$ cat config.mk
export PLATFORM = ihp-sg13g2
export DESIGN_NAME = wr_arria10_det_align_ctrl
export DESIGN_NICKNAME = d
export VERILOG_FILES = /design/src/rtl/wr_arria10_phy_pkg.sv /design/src/rtl/wr_det_timeout_cnt.sv /design/src/rtl/wr_arria10_det_align_ctrl.sv
export SDC_FILE = /design/constraint.sdc
export NUM_CORES = 1
export LEC_CHECK = 0
export ABC_AREA = 0
export BUFFER_PORTS_ARGS = -buffer_cell sg13g2_buf_2
export CAP_MARGIN = 20
export CORE_ASPECT_RATIO = 0.9
export CORE_MARGIN = 24
export CORE_UTILIZATION = 34
export CTS_BUF_LIST = sg13g2_buf_4 sg13g2_buf_8 sg13g2_buf_16
export DETAILED_ROUTE_END_ITERATION = 6
export GPL_ROUTABILITY_DRIVEN = 0
export PLACE_DENSITY = 0.47
export SLEW_MARGIN = 20
export SYNTH_ARGS = -nofsm -noshare
export SYNTH_HDL_FRONTEND = slang
export SYNTH_SLANG_ARGS = --single-unit
$ cat constraint.sdc
create_clock -name clk_rx_i -period 1.81 [get_ports clk_rx_i]
set_clock_uncertainty 0.1 [all_clocks]
set_input_delay 0 -clock clk_rx_i [delete_from_list [all_inputs] [get_ports clk_rx_i]]
set_output_delay 0 -clock clk_rx_i [all_outputs]
set_load 0.02 [all_outputs]
$ cat src/rtl/wr_arria10_phy_pkg.sv
// Shared types and default timing constants for the Arria10 deterministic word-alignment control.
package wr_arria10_phy_pkg;

   typedef enum logic [2:0] {
      ST_IDLE      = 3'd0,
      ST_RST       = 3'd1,
      ST_WAIT_LOCK = 3'd2,
      ST_ALIGN     = 3'd3,
      ST_WAIT_SYNC = 3'd4,
      ST_CHECK     = 3'd5,
      ST_LOCKED    = 3'd6,
      ST_FAIL      = 3'd7
   } det_state_e;

   typedef logic [19:0] slip_mask_t;

   localparam int unsigned c_DEF_RST_CYCLES   = 32;
   localparam int unsigned c_DEF_LOCK_TIMEOUT = 65535;
   localparam int unsigned c_DEF_ALIGN_TIMEOUT = 4095;
   localparam int unsigned c_DEF_LOS_CYCLES   = 16;
   localparam int unsigned c_DEF_MAX_RETRIES  = 15;

   function automatic int unsigned max_of4(input int unsigned a, input int unsigned b,
                                           input int unsigned c, input int unsigned d);
      int unsigned m;
      m = a;
      if (b > m) m = b;
      if (c > m) m = c;
      if (d > m) m = d;
      return m;
   endfunction

endpackage

$ cat src/rtl/wr_det_timeout_cnt.sv
// Loadable saturating down-counter; expired_c is high while the count sits at zero.
module wr_det_timeout_cnt #(
   parameter int unsigned g_WIDTH = 17
) (
   input  logic               clk,
   input  logic               rst_n,
   input  logic               load,
   input  logic [g_WIDTH-1:0] value,
   input  logic               dec,
   output logic               expired_c
);

   logic [g_WIDTH-1:0] count;

   always_ff @(posedge clk or negedge rst_n) begin
      if (!rst_n) begin
         count <= '0;
      end else if (load) begin
         count <= value;
      end else if (dec && (count != '0)) begin
         count <= count - g_WIDTH'(1);
      end
   end

   assign expired_c = (count == '0);

endmodule

$ cat src/rtl/wr_arria10_det_align_ctrl.sv
// Sequences PHY RX reset, CDR lock, word alignment and bitslip acceptance, with bounded retries.
module wr_arria10_det_align_ctrl
   import wr_arria10_phy_pkg::*;
#(
   parameter int unsigned g_BYTES         = 1,
   parameter int unsigned g_RST_CYCLES    = c_DEF_RST_CYCLES,
   parameter int unsigned g_LOCK_TIMEOUT  = c_DEF_LOCK_TIMEOUT,
   parameter int unsigned g_ALIGN_TIMEOUT = c_DEF_ALIGN_TIMEOUT,
   parameter int unsigned g_LOS_CYCLES    = c_DEF_LOS_CYCLES,
   parameter int unsigned g_MAX_RETRIES   = c_DEF_MAX_RETRIES,
   parameter slip_mask_t  g_SLIP_MASK     = 20'h00001
) (
   input  logic               clk_rx_i,
   input  logic               rst_n_i,
   input  logic               enable_i,
   input  logic               rx_is_lockedtodata_i,
   input  logic [g_BYTES-1:0] rx_syncstatus_i,
   input  logic [4:0]         rx_bitslipboundarysel_i,
   output logic               rx_digitalreset_o,
   output logic               rx_patternalign_o,
   output logic               ready_o,
   output logic               fail_o,
   output logic [4:0]         bitslip_o,
   output logic [3:0]         retries_o,
   output logic [2:0]         state_o
);

   localparam int unsigned c_TO_MAX = max_of4(g_RST_CYCLES, g_LOCK_TIMEOUT, g_ALIGN_TIMEOUT, g_LOS_CYCLES);
   localparam int unsigned c_TW     = $clog2(c_TO_MAX) + 1;
   localparam int unsigned c_SYM_W  = 10 * g_BYTES;

   // Counter is loaded with N-1 so the state is left on the N-th cycle spent in it.
   localparam logic [c_TW-1:0] c_RST_LOAD   = c_TW'(g_RST_CYCLES - 1);
   localparam logic [c_TW-1:0] c_LOCK_LOAD  = c_TW'(g_LOCK_TIMEOUT - 1);
   localparam logic [c_TW-1:0] c_ALIGN_LOAD = c_TW'(g_ALIGN_TIMEOUT - 1);
   localparam logic [c_TW-1:0] c_LOS_LOAD   = c_TW'(g_LOS_CYCLES - 1);
   localparam logic [3:0]      c_MAX_RT     = 4'(g_MAX_RETRIES);
   localparam logic [31:0]     c_MASK_EXT   = 32'(g_SLIP_MASK);

   logic [1:0]      rst_sync;
   logic            rst_n;
   det_state_e      state;
   det_state_e      state_nx;
   logic [3:0]      retries_nx;
   logic [4:0]      bitslip_nx;
   logic            tmr_load;
   logic [c_TW-1:0] tmr_value;
   logic            tmr_dec;
   logic            tmr_expired;
   logic            retry;
   logic            sync_all;
   logic            slip_ok;

   // Asynchronous assertion, release aligned to clk_rx_i.
   always_ff @(posedge clk_rx_i or negedge rst_n_i) begin
      if (!rst_n_i) rst_sync <= 2'b00;
      else          rst_sync <= {rst_sync[0], 1'b1};
   end
   assign rst_n = rst_sync[1];

   assign sync_all = &rx_syncstatus_i;
   assign slip_ok  = (32'(rx_bitslipboundarysel_i) < c_SYM_W) && c_MASK_EXT[rx_bitslipboundarysel_i];

   wr_det_timeout_cnt #(.g_WIDTH(c_TW)) u_timeout (
      .clk       (clk_rx_i),
      .rst_n     (rst_n),
      .load      (tmr_load),
      .value     (tmr_value),
      .dec       (tmr_dec),
      .expired_c (tmr_expired)
   );

   always_ff @(posedge clk_rx_i or negedge rst_n) begin
      if (!rst_n) state <= ST_IDLE;
      else        state <= state_nx;
   end

   always_comb begin
      state_nx   = state;
      retries_nx = retries_o;
      bitslip_nx = bitslip_o;
      tmr_load   = 1'b0;
      tmr_value  = '0;
      tmr_dec    = 1'b0;
      retry      = 1'b0;
      if (!enable_i) begin
         state_nx   = ST_IDLE;
         retries_nx = '0;
      end else begin
         // Success conditions are tested before the timeout in every waiting state.
         case (state)
            ST_IDLE: begin
               state_nx  = ST_RST;
               tmr_load  = 1'b1;
               tmr_value = c_RST_LOAD;
            end
            ST_RST: begin
               if (tmr_expired) begin
                  state_nx  = ST_WAIT_LOCK;
                  tmr_load  = 1'b1;
                  tmr_value = c_LOCK_LOAD;
               end else begin
                  tmr_dec = 1'b1;
               end
            end
            ST_WAIT_LOCK: begin
               if (rx_is_lockedtodata_i) state_nx = ST_ALIGN;
               else if (tmr_expired)     retry    = 1'b1;
               else                      tmr_dec  = 1'b1;
            end
            ST_ALIGN: begin
               state_nx  = ST_WAIT_SYNC;
               tmr_load  = 1'b1;
               tmr_value = c_ALIGN_LOAD;
            end
            ST_WAIT_SYNC: begin
               if (sync_all)         state_nx = ST_CHECK;
               else if (tmr_expired) retry    = 1'b1;
               else                  tmr_dec  = 1'b1;
            end
            ST_CHECK: begin
               if (slip_ok) begin
                  state_nx   = ST_LOCKED;
                  bitslip_nx = rx_bitslipboundarysel_i;
                  retries_nx = '0;
                  tmr_load   = 1'b1;
                  tmr_value  = c_LOS_LOAD;
               end else begin
                  retry = 1'b1;
               end
            end
            ST_LOCKED: begin
               if (!rx_is_lockedtodata_i) begin
                  retry = 1'b1;
               end else if (sync_all) begin
                  tmr_load  = 1'b1;
                  tmr_value = c_LOS_LOAD;
               end else if (tmr_expired) begin
                  retry = 1'b1;
               end else begin
                  tmr_dec = 1'b1;
               end
            end
            ST_FAIL: state_nx = ST_FAIL;
         endcase
         if (retry) begin
            if (retries_o == c_MAX_RT) begin
               state_nx = ST_FAIL;
            end else begin
               state_nx   = ST_RST;
               retries_nx = (retries_o == 4'hF) ? retries_o : retries_o + 4'd1;
               tmr_load   = 1'b1;
               tmr_value  = c_RST_LOAD;
            end
         end
      end
   end

   // Outputs are registered decodes of the next state so they change with the state register.
   always_ff @(posedge clk_rx_i or negedge rst_n) begin
      if (!rst_n) begin
         rx_digitalreset_o <= 1'b1;
         rx_patternalign_o <= 1'b0;
         ready_o           <= 1'b0;
         fail_o            <= 1'b0;
         bitslip_o         <= '0;
         retries_o         <= '0;
      end else begin
         rx_digitalreset_o <= (state_nx == ST_IDLE) || (state_nx == ST_RST) || (state_nx == ST_FAIL);
         rx_patternalign_o <= (state_nx == ST_ALIGN);
         ready_o           <= (state_nx == ST_LOCKED);
         fail_o            <= (state_nx == ST_FAIL);
         bitslip_o         <= bitslip_nx;
         retries_o         <= retries_nx;
      end
   end

   assign state_o = state;

endmodule

$ cat ihp-sg13g2_excerpts/config.mk
# Some lines of ihp-sg13g2/config.mk
# The design's config.mk overrides what is set with ?=.
export DONT_USE_CELLS += \
sg13g2_lgcp_1 \
sg13g2_sighold \
sg13g2_slgcp_1 \
sg13g2_dfrbp_2
export CORE_MARGIN ?= 17.5
export PLACE_DENSITY ?= 0.65
export MIN_ROUTING_LAYER    ?= Metal2
export MAX_ROUTING_LAYER    ?= Metal5
$ cat ihp-sg13g2_excerpts/tech.lef
# Some lines of ihp-sg13g2/lef/sg13g2_tech.lef
LAYER Metal2
  TYPE ROUTING ;
  DIRECTION VERTICAL ;
  PITCH 0.48 ;
  WIDTH 0.20 ;
END Metal2
LAYER Metal3
  TYPE ROUTING ;
  DIRECTION HORIZONTAL ;
  PITCH 0.42 ;
  WIDTH 0.20 ;
END Metal3
LAYER Metal4
  TYPE ROUTING ;
  DIRECTION VERTICAL ;
  PITCH 0.48 ;
  WIDTH 0.20 ;
END Metal4
LAYER Metal5
  TYPE ROUTING ;
  DIRECTION HORIZONTAL ;
  PITCH 0.42 ;
  WIDTH 0.20 ;
END Metal5
# Some lines of ihp-sg13g2/lef/sg13g2_stdcell.lef
SITE CoreSite
  CLASS CORE ;
  SIZE 0.48 BY 3.78 ;
END CoreSite
$ cat ihp-sg13g2_excerpts/setRC.tcl
# Some lines of ihp-sg13g2/setRC.tcl
# kohm/um and pF/um, for estimates until the routed wires are extracted.
set_layer_rc -layer Metal2 -resistance 2.53519E-03 -capacitance 1.69121E-04
set_layer_rc -layer Metal3 -resistance 1.54329E-03 -capacitance 1.82832E-04
set_layer_rc -layer Metal4 -resistance 6.31424E-04 -capacitance 1.66454E-04
set_layer_rc -layer Metal5 -resistance 6.84051E-04 -capacitance 8.57431E-05
set_wire_rc -signal -resistance 2.07259E-03 -capacitance 1.73072E-04
set_wire_rc -clock -resistance 2.48603E-03 -capacitance 1.44812E-04
$ cat ihp-sg13g2_excerpts/cells.lib
/* Excerpt of the cell library that the flow read, with its values unchanged. It holds, for a
   selection of cell families, the type with the most instances after synthesis (run 1). It also
   covers part of the worst setup path after synthesis (run 1). Delay tables are given for some arcs
   of that path, cut to the rows and columns near its slews and loads. Of an arc's conditions, only
   those that set its delay on the path are kept. Everything else is left out. */
/* ihp-sg13g2/lib/sg13g2_stdcell_typ_1p20V_25C.lib */
library (sg13g2_stdcell_typ_1p20V_25C) {
  delay_model : table_lookup;
  capacitive_load_unit (1,pf);
  leakage_power_unit : "1pW";
  time_unit : "1ns";
  voltage_unit : "1V";
  nom_temperature : 25;
  nom_voltage : 1.2;
  operating_conditions (sg13g2_stdcell_typ_1p20V_25C) {
    process : 1;
    temperature : 25;
    voltage : 1.2;
  }
  lu_table_template (TIMING_DELAY_7x7ds1) {
    variable_1 : input_net_transition;
    variable_2 : total_output_net_capacitance;
  }
  cell (sg13g2_a21oi_1) {
    area : 9.072;
    cell_leakage_power : 114.477;
    pin (Y) {
      direction : "output";
      function : "!((A1*A2)+B1)";
    }
    pin (A1) {
      direction : "input";
      capacitance : 0.00301392;
      rise_capacitance : 0.00298592;
      fall_capacitance : 0.00304192;
    }
    pin (A2) {
      direction : "input";
      capacitance : 0.00304949;
      rise_capacitance : 0.00309582;
      fall_capacitance : 0.00300316;
    }
    pin (B1) {
      direction : "input";
      capacitance : 0.00287829;
      rise_capacitance : 0.0029488;
      fall_capacitance : 0.00280779;
    }
  }
  cell (sg13g2_a21oi_2) {
    area : 14.5152;
    pin (Y) {
      direction : "output";
      function : "!((A1*A2)+B1)";
      timing () {
        related_pin : "B1";
        timing_sense : negative_unate;
        timing_type : combinational;
        when : "(A1 * !A2)";
        cell_fall (TIMING_DELAY_7x7ds1) {
          index_1 ("0.0186, 0.0966, 0.174");
          index_2 ("0.001, 0.0468");
          values ( \
            "0.0200406, 0.0739098", \
            "0.0394624, 0.119988", \
            "0.0497939, 0.154382" \
          );
        }
      }
    }
    pin (A1) {
      direction : "input";
      capacitance : 0.00581304;
      rise_capacitance : 0.00575811;
      fall_capacitance : 0.00586796;
    }
    pin (A2) {
      direction : "input";
      capacitance : 0.00608028;
      rise_capacitance : 0.00617136;
      fall_capacitance : 0.0059892;
    }
    pin (B1) {
      direction : "input";
      capacitance : 0.00564011;
      rise_capacitance : 0.00578165;
      fall_capacitance : 0.00549856;
    }
  }
  cell (sg13g2_and4_1) {
    area : 14.5152;
    pin (X) {
      direction : "output";
      function : "(A*B*C*D)";
      timing () {
        related_pin : "B";
        timing_sense : positive_unate;
        timing_type : combinational;
        cell_rise (TIMING_DELAY_7x7ds1) {
          index_1 ("0.174, 0.3294");
          index_2 ("0.001, 0.0234");
          values ( \
            "0.18056, 0.26552", \
            "0.217087, 0.304998" \
          );
        }
      }
    }
    pin (A) {
      direction : "input";
      capacitance : 0.00236977;
      rise_capacitance : 0.0023564;
      fall_capacitance : 0.00238314;
    }
    pin (B) {
      direction : "input";
      capacitance : 0.00249579;
      rise_capacitance : 0.00253026;
      fall_capacitance : 0.00246131;
    }
    pin (C) {
      direction : "input";
      capacitance : 0.00249119;
      rise_capacitance : 0.00253497;
      fall_capacitance : 0.00244741;
    }
    pin (D) {
      direction : "input";
      capacitance : 0.00249915;
      rise_capacitance : 0.00255237;
      fall_capacitance : 0.00244592;
    }
  }
  cell (sg13g2_buf_4) {
    area : 14.5152;
    pin (X) {
      direction : "output";
      function : "A";
      timing () {
        related_pin : "A";
        timing_sense : positive_unate;
        timing_type : combinational;
        cell_rise (TIMING_DELAY_7x7ds1) {
          index_1 ("0.0966, 0.174");
          index_2 ("0.001, 0.0936");
          values ( \
            "0.112562, 0.189354", \
            "0.142069, 0.221334" \
          );
        }
      }
    }
    pin (A) {
      direction : "input";
      capacitance : 0.00370215;
      rise_capacitance : 0.0038592;
      fall_capacitance : 0.00354511;
    }
  }
  cell (sg13g2_dfrbpq_1) {
    area : 48.9888;
    cell_leakage_power : 510.516;
    pin (Q) {
      direction : "output";
      function : "IQ";
    }
    pin (CLK) {
      direction : "input";
      capacitance : 0.00276968;
      rise_capacitance : 0.00296935;
      fall_capacitance : 0.00253673;
    }
    pin (D) {
      direction : "input";
      capacitance : 0.00141962;
      rise_capacitance : 0.00140953;
      fall_capacitance : 0.00142972;
    }
    pin (RESET_B) {
      direction : "input";
      capacitance : 0.00508666;
      rise_capacitance : 0.00509659;
      fall_capacitance : 0.00507838;
    }
    ff (IQ,IQN) {
      clear : "RESET_B'";
      clocked_on : "CLK";
      next_state : "D";
    }
  }
  cell (sg13g2_nor2_1) {
    area : 7.2576;
    cell_leakage_power : 82.9235;
    pin (Y) {
      direction : "output";
      function : "!(A+B)";
    }
    pin (A) {
      direction : "input";
      capacitance : 0.00304068;
      rise_capacitance : 0.00301218;
      fall_capacitance : 0.00306918;
    }
    pin (B) {
      direction : "input";
      capacitance : 0.00291906;
      rise_capacitance : 0.00299277;
      fall_capacitance : 0.00284534;
    }
  }
  cell (sg13g2_o21ai_1) {
    area : 9.072;
    cell_leakage_power : 126.64;
    pin (Y) {
      direction : "output";
      function : "!((A1+A2)*B1)";
      timing () {
        related_pin : "B1";
        timing_sense : negative_unate;
        timing_type : combinational;
        when : "(!A1 * A2)";
        cell_fall (TIMING_DELAY_7x7ds1) {
          index_1 ("0.0186, 0.0966");
          index_2 ("0.001, 0.0234, 0.039");
          values ( \
            "0.0305325, 0.125421, 0.189685", \
            "0.0513187, 0.164905, 0.230136" \
          );
        }
      }
    }
    pin (A1) {
      direction : "input";
      capacitance : 0.00337155;
      rise_capacitance : 0.00346418;
      fall_capacitance : 0.00327892;
    }
    pin (A2) {
      direction : "input";
      capacitance : 0.0033406;
      rise_capacitance : 0.00352754;
      fall_capacitance : 0.00315366;
    }
    pin (B1) {
      direction : "input";
      capacitance : 0.00320963;
      rise_capacitance : 0.00329962;
      fall_capacitance : 0.00311964;
    }
  }
}
**Yosys cells after proc, flatten, opt, wreduce, memory -nomap -nowiden**

Memories as Yosys holds them, arrays and structs flattened.
Cells that the tools add are included.

- Bits in registers: 35
- Bits in read-only memories: 32
- Input bits: 10
- Output and inout port bits: 16
- Memories kept: 1

- Add/subtract/negate cells: 2
- $lt $le $gt $ge: 2
- Equal/unequal tests: 12
- Muxes and demuxes: 44
- Reductions and logical operators: 11

Memories:

| memory | words | width | rd ports | clocked after memory_dff | wr ports | RTL line | RTL |
|---|---|---|---|---|---|---|---|
| (no name shown) | 32 | 1 | 1 | 0 | 0 | wr_arria10_det_align_ctrl.sv:62 | `assign slip_ok = (32'(rx_bitslipboundarysel_i) < c_SYM_W) && c_MASK_EXT[rx_bitslipboundarysel_i];` |

Operators with widths:

| kind | count |
|---|---|
| $mux 17 | 5 |
| $pmux 16 s5 | 1 |
| $mux 4 | 8 |
| $mux 3 | 7 |
| $pmux 3 s7 | 1 |
| $eq 3x3->1 const B | 6 |
| $mux 1 | 18 |
| $logic_not 17->1 | 1 |
| $reduce_bool 17->1 | 1 |
| $sub 17x1->17 const B | 1 |
| $mux 16 | 1 |
| $pmux 1 s4 | 3 |
| $eq 3x2->1 const B | 3 |
| $eq 3x1->1 const B | 2 |
| $logic_not 3->1 | 2 |
| $lt 5x6->1 const B | 1 |
| $lt 5x4->1 const B | 1 |
| $add 4x1->4 const B | 1 |
| $eq 4x4->1 const B | 1 |
| $reduce_and 3->1 | 1 |
| $logic_and 1x1->1 | 2 |
| $logic_or 1x1->1 | 2 |
| $reduce_bool 2->1 | 1 |
| $reduce_or 2->1 | 1 |

**Logic depth before layout (Yosys ltp)**

Gate-level depths: netlist (run 1).

- Word-level depth: 11
- Gate-level depth with buffers: 9
- Gate-level depth less buffers: 7

**Hierarchy**

A second synthesis (run 1) with hierarchy kept.

- Cell total of the unflattened synthesis: 248
- Area total of the unflattened synthesis: 3,769.8 um^2

By module, submodules not included:

| module | instances | cells each | area each (um^2) |
|---|---|---|---|
| wr_arria10_det_align_ctrl | 1 | 136 | 1,982.9 |
| wr_det_timeout_cnt | 1 | 112 | 1,786.9 |

**Least setup slack after synthesis (run 1)**

OpenSTA, ideal clock, no wires.

- Path type: register -> register
- From: register retries_o[0]
- To: register u_timeout.count[9]
- Setup time: 0.127 ns
- Arrival: 1.255 ns
- Setup slack: 0.327 ns
- Cell stages (with the launch flop): 9
- Clock period less this slack: 1.483 ns
- Cell sequence: dfrbpq_1 -> and4_1 -> nor3_1 -> a221oi_1 -> a21oi_2 -> nor4_2 -> buf_4 -> o21ai_1 -> a22oi_1

- Word-level cells in the longest chain between the ends: 5
- Elaborated cells on any way between the ends: 9
- Those cells by class: 1 x eq/ne; 7 x mux; 1 x reduce/logical

Ends and longest elaborated chain:

| element | RTL line | RTL |
|---|---|---|
| from (decl) | wr_arria10_det_align_ctrl.sv:24 | `output logic [3:0] retries_o,` |
| from (signal assigned) | wr_arria10_det_align_ctrl.sv:174 | `retries_o <= retries_nx;` |
| $eq 4x4->1 (*) | wr_arria10_det_align_ctrl.sv:147 | `if (retries_o == c_MAX_RT) begin` |
| $mux 17 or $mux 1 (tied branches) | wr_arria10_det_align_ctrl.sv:147 |  |
| $mux 17 or $mux 1 (tied branches) | wr_arria10_det_align_ctrl.sv:146 | `if (retry) begin` |
| $mux 17 or $mux 1 (tied branches) | wr_arria10_det_align_ctrl.sv:86 | `if (!enable_i) begin` |
| $mux 17 or $reduce_bool 2->1 (tied branches) | -- |  |
| to (signal assigned) | wr_det_timeout_cnt.sv:19 | `count <= value;` |
| to (signal assigned) | wr_det_timeout_cnt.sv:21 | `count <= count - g_WIDTH'(1);` |
| to (decl) | wr_det_timeout_cnt.sv:13 | `logic [g_WIDTH-1:0] count;` |

Every way passes the cells marked *; elsewhere a longest branch is shown, timed or not.
A chain may end at the register's enable or synchronous reset.

**Final worst setup path (run 1)**

- From: register u_timeout.count[11]
- To: register u_timeout.count[7]

- Word-level cells in the longest chain between the ends: 9
- Elaborated cells on any way between the ends: 26
- Those cells by class: 22 x mux; 4 x reduce/logical

Ends and longest elaborated chain:

| element | RTL line | RTL |
|---|---|---|
| $logic_not 17->1 | wr_det_timeout_cnt.sv:25 | `assign expired_c = (count == '0);` |
| $mux 1 | -- |  |
| $mux 1 | wr_arria10_det_align_ctrl.sv:135 | `end else if (sync_all) begin` |
| $mux 1 | wr_arria10_det_align_ctrl.sv:133 | `if (!rx_is_lockedtodata_i) begin` |
| $pmux 1 s4 | wr_arria10_det_align_ctrl.sv:91 | `case (state)` |
| $mux 1 | wr_arria10_det_align_ctrl.sv:86 |  |
| $mux 17 or $mux 1 (tied branches) | wr_arria10_det_align_ctrl.sv:146 |  |
| $mux 17 or $mux 1 (tied branches) | wr_arria10_det_align_ctrl.sv:86 |  |
| $mux 17 or $reduce_bool 2->1 (tied branches) | -- |  |

Parallel ways exist; a longest one is shown, timed or not. The select of a mux whose other input is x is not followed.

**Use of the excerpt's cells after synthesis (run 1)**

Instances and area:

| library cell | count | total area (um^2) |
|---|---|---|
| dfrbpq_1 | 35 | 1,714.6 |
| a21oi_1 | 26 | 235.9 |
| nor2_1 | 25 | 181.4 |
| o21ai_1 | 22 | 199.6 |
| and4_1 | 4 | 58.1 |
| buf_4 | 4 | 58.1 |
| a21oi_2 | 1 | 14.5 |
| types not in the excerpt (29) | 153 | 1,485.5 |
| total | 270 | 3,947.7 |

**Worst setup path after synthesis (run 1), arc by arc**

OpenSTA, ideal clock, no wires.

- Path type: register -> register
- Launch clock arrival: 0.0000 ns

Arc by arc:

| library cell | pins | transitions | input transition (ns) | fanout | load capacitance (pF) | cell delay (ns) | output arrival (ns) |
|---|---|---|---|---|---|---|---|
| dfrbpq_1 | CLK -> Q | rise -> rise | 0.0000 | 8 | 0.0434 | 0.2682 | 0.2682 |
| and4_1 | B -> X | rise -> rise | 0.1834 | 4 | 0.0118 | 0.2240 | 0.4922 |
| nor3_1 | C -> Y | rise -> fall | 0.0747 | 1 | 0.0030 | 0.0465 | 0.5387 |
| a221oi_1 | A2 -> Y | fall -> rise | 0.0372 | 1 | 0.0058 | 0.1685 | 0.7072 |
| a21oi_2 | B1 -> Y | rise -> fall | 0.1432 | 4 | 0.0141 | 0.0728 | 0.7800 |
| nor4_2 | B -> Y | fall -> rise | 0.0705 | 4 | 0.0126 | 0.1932 | 0.9731 |
| buf_4 | A -> X | rise -> rise | 0.1688 | 10 | 0.0308 | 0.1656 | 1.1387 |
| o21ai_1 | B1 -> Y | rise -> fall | 0.0534 | 1 | 0.0029 | 0.0486 | 1.1873 |
| a22oi_1 | B1 -> Y | fall -> rise | 0.0405 | 1 | 0.0014 | 0.0681 | 1.2553 |

- Arrival: 1.2553 ns
- Required time: 1.5827 ns
- Setup slack: 0.3273 ns

==> flow_metrics.py, run 1 <==
metrics = {
    "outcome": {
        "status": "completed",
    },
    "clocking": {
        "cts_setup_buffers": 0,
        "htree_levels": 3,
        "clock_sinks": 35,
        "clkLatencyLatePin_ns": 0.22,
        "tritoncts": "done",
        "cts_inserted_buffers": 9,
        "clockBufferDepth": 2,
        "clk_pin_slew_ns": 0.04,
        "clockRootBuffer": "buf_4",
    },
    "power_and_ir_drop": {
        "p_switching_mw": 0.401,
        "p_leak_nw": 435,
        "switching_share_pct": 22.1,
        "ir_drop_mv": 3.61,
        "pwr-share-clk_pct": 21.1,
        "pwr-share-seq_pct": 63.9,
        "p_comb_share_pct": 15.0,
        "power_density_mw_per_mm2": 410,
        "intPower_mw": 1.41,
    },
    "timing": {
        "fin_crit_ns": 1.63,
        "max_freq_mhz": 614,
        "fin_ws_ns": 0.182,
        "setup_viol": 0,
        "setup_tns_ns": 0,
        "worst_pin_slew_ns": 0.387,
        "maxSlewHeadroom_pct": 84.6,
        "slew_violations": 0,
        "finalHoldViolCount": 0,
        "final.period_utilization_pct": 90.0,
        "rsz0062_at_grt": "false",
        "drv_fanout": 0,
    },
    "floorplan": {
        "initial_core_util_pct": 35.5,
        "rows": 26,
        "io_pins": 26,
        "die_w_um": 162,
        "tapCellCount": 0,
        "die_height_um": 150,
        "core_mm2": 0.0111,
        "dieArea_mm2": 0.0243,
    },
    "logic_synthesis": {
        "yosysSeqAreaShare_pct": 43.4,
        "yosysWarningCount": 1,
        "synth_top_area_share_pct": 43.4,
        "synthCells": 270,
        "synthFlopType": "dfrbpq_1",
        "syn_nets": 280,
        "yosysTopAreaCell": "dfrbpq_1",
        "synth_area_per_cell_um2": 14.6,
        "synth-seq-cells": 35,
        "synthesis.area_mm2": 0.00395,
        "yosys-top-cells-area": "dfrbpq_1 (43%), a21oi_1 (6.0%), o21ai_1 (5.1%)",
        "synth_cell_types": 36,
    },
    "place": {
        "dpl.hpwl_mm": 6.18,
        "io_buffers": 25,
        "placed_cells": 309,
        "dp_slack_ns": 0.132,
        "place_area_mm2": 0.00423,
    },
    "detailed_routing": {
        "viasPerCell": 6.37,
        "drt-wirelength-per-cell_um": 24.6,
        "wirelength_mm": 8.00,
        "drc": 0,
        "drtPass1Iterations": 4,
        "ant_nets": 0,
        "detail_route.iter0.violations": 155,
        "num_vias": 2070,
    },
    "layout": {
        "fin_area_mm2": 0.00442,
        "drive_above_1_share_pct": 15.4,
        "fin_util_pct": 39.7,
        "n_antenna_cell": 0,
        "final_cell_mix": "dfrbpq_1 (35), buf_2 (27), inv_1 (26), a21oi_1 (26), nor2_1 (25)",
        "area_delta_synth_final_pct": 12.0,
        "mostFrequentLayoutCell": "dfrbpq_1",
        "nFillCells": 722,
        "final-instance-count-excl-fill": 325,
        "nNetsFinal": 332,
    },
    "global_routing": {
        "grt_max_degree": 9,
        "grt_pass1_vias": 2192,
        "grt_overflow_total": 0,
        "grt_pass1_wl_mm": 13.0,
        "antenna_found_initial": 0,
        "grt_use_total_pct": 4.70,
    },
    "hold_path": {
        "hold_path.class": "input port to register",
    },
    "setup_path": {
        "start_kind": "register",
        "critical_path_class": "register to register",
        "critPathArrivalTime_ns": 1.62,
        "crit_fanout": 8,
        "cp-end-kind": "register",
        "crit_required_ns": 1.80,
    },
    "job": {
        "cap_viol_max_count": 0,
    },
}
-- flip-flops by register name (all words and copies together) (netlist names) --
register,cells
rx_patternalign_o,1
u_timeout.count,17
rst_sync,2
ready_o,1
fail_o,1
rx_digitalreset_o,1
retries_o,4
bitslip_o,5
state_o,3
-- synthesized netlist by cell type, drive strengths merged (5+ instances only) --
library cell	n
a221oi	5
o21ai	22
nor2b	16
nand4	8
nor2	27
a22oi	12
dfrbpq	35
a21oi	27
and2	11
nor3	12
nor4	5
nand3	13
buf	9
inv	21
nand2	23
-- area by class of cell --
type | count | area [µm²] | area share [%]
Multi-Input combinational cell | 204 | 2000 | 45.2
Tie cell | 1 | 7.26 | 0.164
Inverter | 21 | 114 | 2.59
Clock inverter | 5 | 27.2 | 0.616
Clock buffer | 9 | 131 | 2.95
Timing Repair Buffer | 50 | 430 | 9.73
Sequential cell | 35 | 1710 | 38.8
-- logic make-up (layout without fill, tap and decap cells) --
| logic type | count (synthesis) | in the layout | synth area share (%) |
|---|---|---|---|
| AND/OR/NAND/NOR | 134 | 134 | 32.5 |
| AO/OA/AOI/OAI | 68 | 68 | 17.2 |
| flip-flops | 35 | 35 | 43.4 |
| buffers and inverters | 30 | 85 | 5.79 |
| multiplexers | 2 | 2 | 0.919 |
| other | 1 | 1 | 0.184 |
-- timing repair --
item,CTS,global route
setup endpoints to repair,0,1
hold buffers,2,0
endpoints found under the hold margin,5,0
resized for setup,0,1
-- critical path, cell delays in order, from the launching register on --
cell and delay, ns:
dfrbpq_1 0.23, or3_2 0.23, nor4_2 0.22, nand3_1 0.14, a21oi_2 0.13, nand3b_1 0.10
buf_2 0.13, nand2_2 0.11, a22oi_1 0.10
-- per-stage QoR --
stage | hold slack, ns | total power, mW
2_1_floorplan | -0.00299 | 1.36
3_3_place_gp | 0.0751 | 1.44
3_5_place_dp | 0.0759 | 1.44
4_1_cts | 0.0844 | 1.82
5_1_grt | 0.114 | 1.90
6_report | 0.0962 | 1.81
-- final timing paths --
| check | slack [ns] | cells after the start | startpoint | end |
|---|---|---|---|---|
| setup / recovery | 0.18 | 8 | u_timeout.count[11]$_DFFE_PN0P_ | u_timeout.count[7]$_DFFE_PN0P_ |
| hold / removal | 0.1 | 5 | rx_bitslipboundarysel_i[4] | bitslip_o[1]$_DFFE_PN0P_ |
| setup reg to reg | 0.18 | 8 | u_timeout.count[11]$_DFFE_PN0P_ | u_timeout.count[7]$_DFFE_PN0P_ |
| hold reg to reg | 0.11 | 0 | rst_sync[0]$_DFF_PN0_ | rst_sync[1]$_DFF_PN0_ |
| max in group asynchronous | 0.97 | 1 | rst_sync[1]$_DFF_PN0_ | state_o[0]$_DFF_PN0_ |
| min in group asynchronous | 0.22 | 2 | rst_n_i | rst_sync[1]$_DFF_PN0_ |
-- metal layers --
metal   global-route usage [%]  routed length, µm
Metal5                       0                  0
Metal4                       0                 93
Metal3                    8.73               4230
Metal2                    10.2               3670
-- power groups by stage --
stage / clock network (mW) / logic (mW) / registers (mW)
after floorplan: 0 / 0.185 / 1.17
after global placement: 0 / 0.270 / 1.17
after detailed placement: 0 / 0.268 / 1.17
after CTS: 0.394 / 0.272 / 1.16
after global routing: 0.431 / 0.307 / 1.17
final: 0.382 / 0.272 / 1.16
Power figures use the tool's default switching activity.
==> run 2, diff against run 1 <==
--- a/config.mk
+++ b/config.mk
@@ -14,8 +14,9 @@
 export CTS_BUF_LIST = sg13g2_buf_4 sg13g2_buf_8 sg13g2_buf_16
 export DETAILED_ROUTE_END_ITERATION = 6
 export GPL_ROUTABILITY_DRIVEN = 0
-export PLACE_DENSITY = 0.47
+export PLACE_DENSITY = 0.48
 export SLEW_MARGIN = 20
 export SYNTH_ARGS = -nofsm -noshare
 export SYNTH_HDL_FRONTEND = slang
+export SYNTH_HIERARCHICAL = 1
 export SYNTH_SLANG_ARGS = --single-unit
==> flow_metrics.py, run 2 <==
metrics = {
    "outcome": {
        "status": "completed",
    },
    "setup_path": {
        "critical_path_class": "register to register",
        "crit_fanout": 8,
        "crit_family": "simple AND/OR/NAND/NOR gates",
        "timing.rr.start": "u_timeout/count[9]$_DFFE_PN0P_",
        "cp-end-kind": "register",
        "start_kind": "register",
        "crit_chain": "or4_1 -> nor4_2 -> and2_2 -> nand2b_1 -> a21oi_2 -> or3_1 -> a22oi_1 -> a21oi_2 -> buf_8 -> buf_8 -> buf_2 -> a22oi_1 -> nand2_1",
        "r2r_slack_ns": 0.01,
        "timing.rr.end": "u_timeout/count[2]$_DFFE_PN0P_",
        "cp_num_buf_inv": 3,
        "crit_required_ns": 1.82,
        "cp_slowest_cell": "or4_1",
        "critPathArrivalTime_ns": 1.81,
        "worst-r2r-cell-count": 13,
        "critPathMaxStageDelay_ns": 0.22,
    },
    "place": {
        "placed_cells": 308,
        "io_buffers": 25,
        "place_area_mm2": 0.00426,
        "dp_slack_ns": -0.0374,
        "dpl.hpwl_mm": 5.70,
    },
    "layout": {
        "mostFrequentLayoutCell": "buf_1",
        "reg_top3": "u_timeout/count (17), bitslip_o (5), retries_o (4)",
        "area_delta_synth_final_pct": 22.0,
        "nNetsFinal": 336,
        "fin_area_mm2": 0.00460,
        "final-instance-count-excl-fill": 329,
        "final_cell_mix": "buf_1 (38), dfrbpq_1 (34), buf_2 (32)",
        "drive_above_1_share_pct": 20.1,
        "largest_register_ffs": 17,
        "n_antenna_cell": 0,
        "largest_register": "u_timeout/count",
    },
    "power_and_ir_drop": {
        "p_total_mw": 2.54,
        "pwr-share-seq_pct": 53.3,
        "switching_share_pct": 26.6,
        "intPower_mw": 1.86,
        "p_comb_share_pct": 31.7,
        "p_switching_mw": 0.675,
        "ir_drop_mv": 6.30,
        "power_density_mw_per_mm2": 552,
        "p_leak_nw": 384,
        "pwr-share-clk_pct": 14.9,
    },
    "timing": {
        "worst_pin_slew_ns": 0.244,
        "setup_viol": 0,
        "max_freq_mhz": 556,
        "maxSlewHeadroom_pct": 90.2,
        "slew_violations": 0,
        "fin_crit_ns": 1.80,
        "drv_fanout": 0,
        "hold_slack_ns": 0.0539,
        "final.period_utilization_pct": 99.3,
        "rsz0062_at_grt": "true",
        "fin_ws_ns": 0.0124,
        "finalHoldViolCount": 0,
    },
    "detailed_routing": {
        "metal3_length_mm": 3.81,
        "ant_nets": 0,
        "viasPerCell": 5.92,
        "wirelength_mm": 7.36,
        "metal4_length_um": 113,
        "detail_route.iter0.violations": 98,
        "drt-wirelength-per-cell_um": 22.4,
        "num_vias": 1948,
        "highest_layer": "Metal4",
        "drtPass1Iterations": 4,
        "wl_metal2_mm": 3.43,
        "drc": 0,
    },
    "logic_synthesis": {
        "synth-xor-area-share_pct": 0.770,
        "yosysMostFrequentCell": "dfrbpq_1",
        "synth.mux.area_fraction_pct": 1.93,
        "yosys-top-cells-area": "dfrbpq_1 (45%), o21ai_1 (5.5%), a22oi_1 (4.3%)",
        "yosysSeqAreaShare_pct": 45.5,
        "synthesis.area_mm2": 0.00377,
        "syn_nets": 258,
        "synth_top_area_share_pct": 45.5,
        "synth_cell_types": 35,
        "yosysWarningCount": 4,
        "yosys.area_share.simple_pct": 30.9,
        "synth_comb_area_leader": "simple AND/OR/NAND/NOR gates",
        "synthCells": 248,
        "synth-seq-cells": 35,
        "synth_compound_gate_area_share_pct": 15.8,
        "yosysTopAreaCell": "dfrbpq_1",
        "synthFlopType": "dfrbpq_1",
        "synth_common_cells": "dfrbpq_1 (35), o21ai_1 (23), nand2_1 (21)",
        "synth_area_per_cell_um2": 15.2,
    },
    "clocking": {
        "clockRootBuffer": "buf_4",
        "clockBufferDepth": 2,
        "tritoncts": "done",
        "clk_pin_slew_ns": 0.04,
        "clock_sinks": 35,
        "cts_inserted_buffers": 9,
        "clkLatencyLatePin_ns": 0.23,
        "htree_levels": 3,
    },
    "floorplan": {
        "rows": 25,
        "initial_core_util_pct": 36.0,
        "die_w_um": 159,
        "die_height_um": 148,
        "io_pins": 26,
        "core_mm2": 0.0105,
        "tapCellCount": 0,
        "dieArea_mm2": 0.0235,
    },
    "global_routing": {
        "antenna_found_initial": 0,
        "grt_use_total_pct": 4.50,
        "grt_pass1_wl_mm": 12.0,
        "grt_overflow_total": 0,
        "grt_pass1_vias": 2002,
        "grt_max_degree": 9,
    },
    "hold_path": {
        "whs_path_depth": 5,
        "whs_endpoint": "retries_o[3]$_DFF_PN0_",
        "hp-start": "rx_bitslipboundarysel_i[4]",
        "hold_path.class": "input port to register",
    },
    "job": {
        "cap_viol_max_count": 0,
    },
}
## run 2: cell count changes in the layout (fill, tap and decap cells not counted), sizes merged, moves of 7 or more
cell,change
nand4,-7
buf,+27
nand3,-9
nor2,-11
a21oi,-9
or3,+8
## run 2: worst max-delay path by stage
stage / start / depth (start not counted) / slack (ns) / to
2_1_floorplan: u_timeout/count[7]$_DFFE_PN0P_ / 13 / -0.09 / u_timeout/count[7]$_DFFE_PN0P_
3_3_place_gp: u_timeout/count[7]$_DFFE_PN0P_ / 13 / -0.02 / u_timeout/count[7]$_DFFE_PN0P_
3_5_place_dp: u_timeout/count[9]$_DFFE_PN0P_ / 13 / -0.04 / u_timeout/count[10]$_DFFE_PN0P_
4_1_cts: u_timeout/count[9]$_DFFE_PN0P_ / 14 / 0.002 / u_timeout/count[3]$_DFFE_PN0P_
5_1_grt: u_timeout/count[7]$_DFFE_PN0P_ / 13 / -0.10 / u_timeout/count[2]$_DFFE_PN0P_
6_report: u_timeout/count[9]$_DFFE_PN0P_ / 13 / 0.01 / u_timeout/count[2]$_DFFE_PN0P_
## run 2: power by group through the flow
stage | registers (mW) | clock network, mW | logic, mW
floorplan | 1.38 | 0 | 0.519
global placement | 1.37 | 0 | 0.742
detailed placement | 1.36 | 0 | 0.735
CTS | 1.35 | 0.398 | 0.767
global route | 1.37 | 0.434 | 0.903
finish | 1.35 | 0.379 | 0.805
## run 2: tightest hold or removal path: stages
cell     delay (ns)
buf_2          0.07
nor3_1         0.05
inv_1          0.09
nand2_1        0.07
a21oi_1        0.04
## run 2: cell type report
| class | instances | area (µm²) |
|---|---|---|
| flip-flops and latches | 35 | 1720 |
| repair buffers | 77 | 729 |
| inverters | 15 | 81.6 |
| fillers | 669 | 5880 |
| clock buffers | 9 | 131 |
| multi-input cells | 186 | 1900 |
| clock inverters | 5 | 27.2 |
| tie cells | 2 | 14.5 |
## run 2: per-stage QoR
| step | utilization (%) | setup TNS [ns] |
|---|---|---|
| 5_1_grt | 43.9 | -1.02 |
| 3_5_place_dp | 40.7 | -0.221 |
| 4_1_cts | 43.2 | 0 |
| 6_report | 43.9 | 0 |
| 2_1_floorplan | - | -0.835 |
| 3_3_place_gp | 40.7 | -0.0159 |
## run 2: cell families (layout without fill, tap and decap cells)
family,count (synthesis),in the layout
and+or+nand+nor,120,120
AOI/OAI and AO/OA,60,60
DFF,35,35
buffers and inverters,25,106
muxes,4,4
other,2,2
xor gates and xnor gates,2,2
## run 2: per-layer routing
layer	vias to the layer above	track usage, %
Metal1	1062	-
Metal2	864	9.56
Metal3	22	8.52
Metal4	0	0
Metal5	-	0
## run 2: repair_timing
item / in CTS / in global routing
pin swaps: 1 / 15
endpoints found under the hold margin: 6 / 0
hold buffers: 2 / 0
resized for setup: 3 / 15
setup buffers: 4 / 3
setup endpoints to repair: 13 / 17
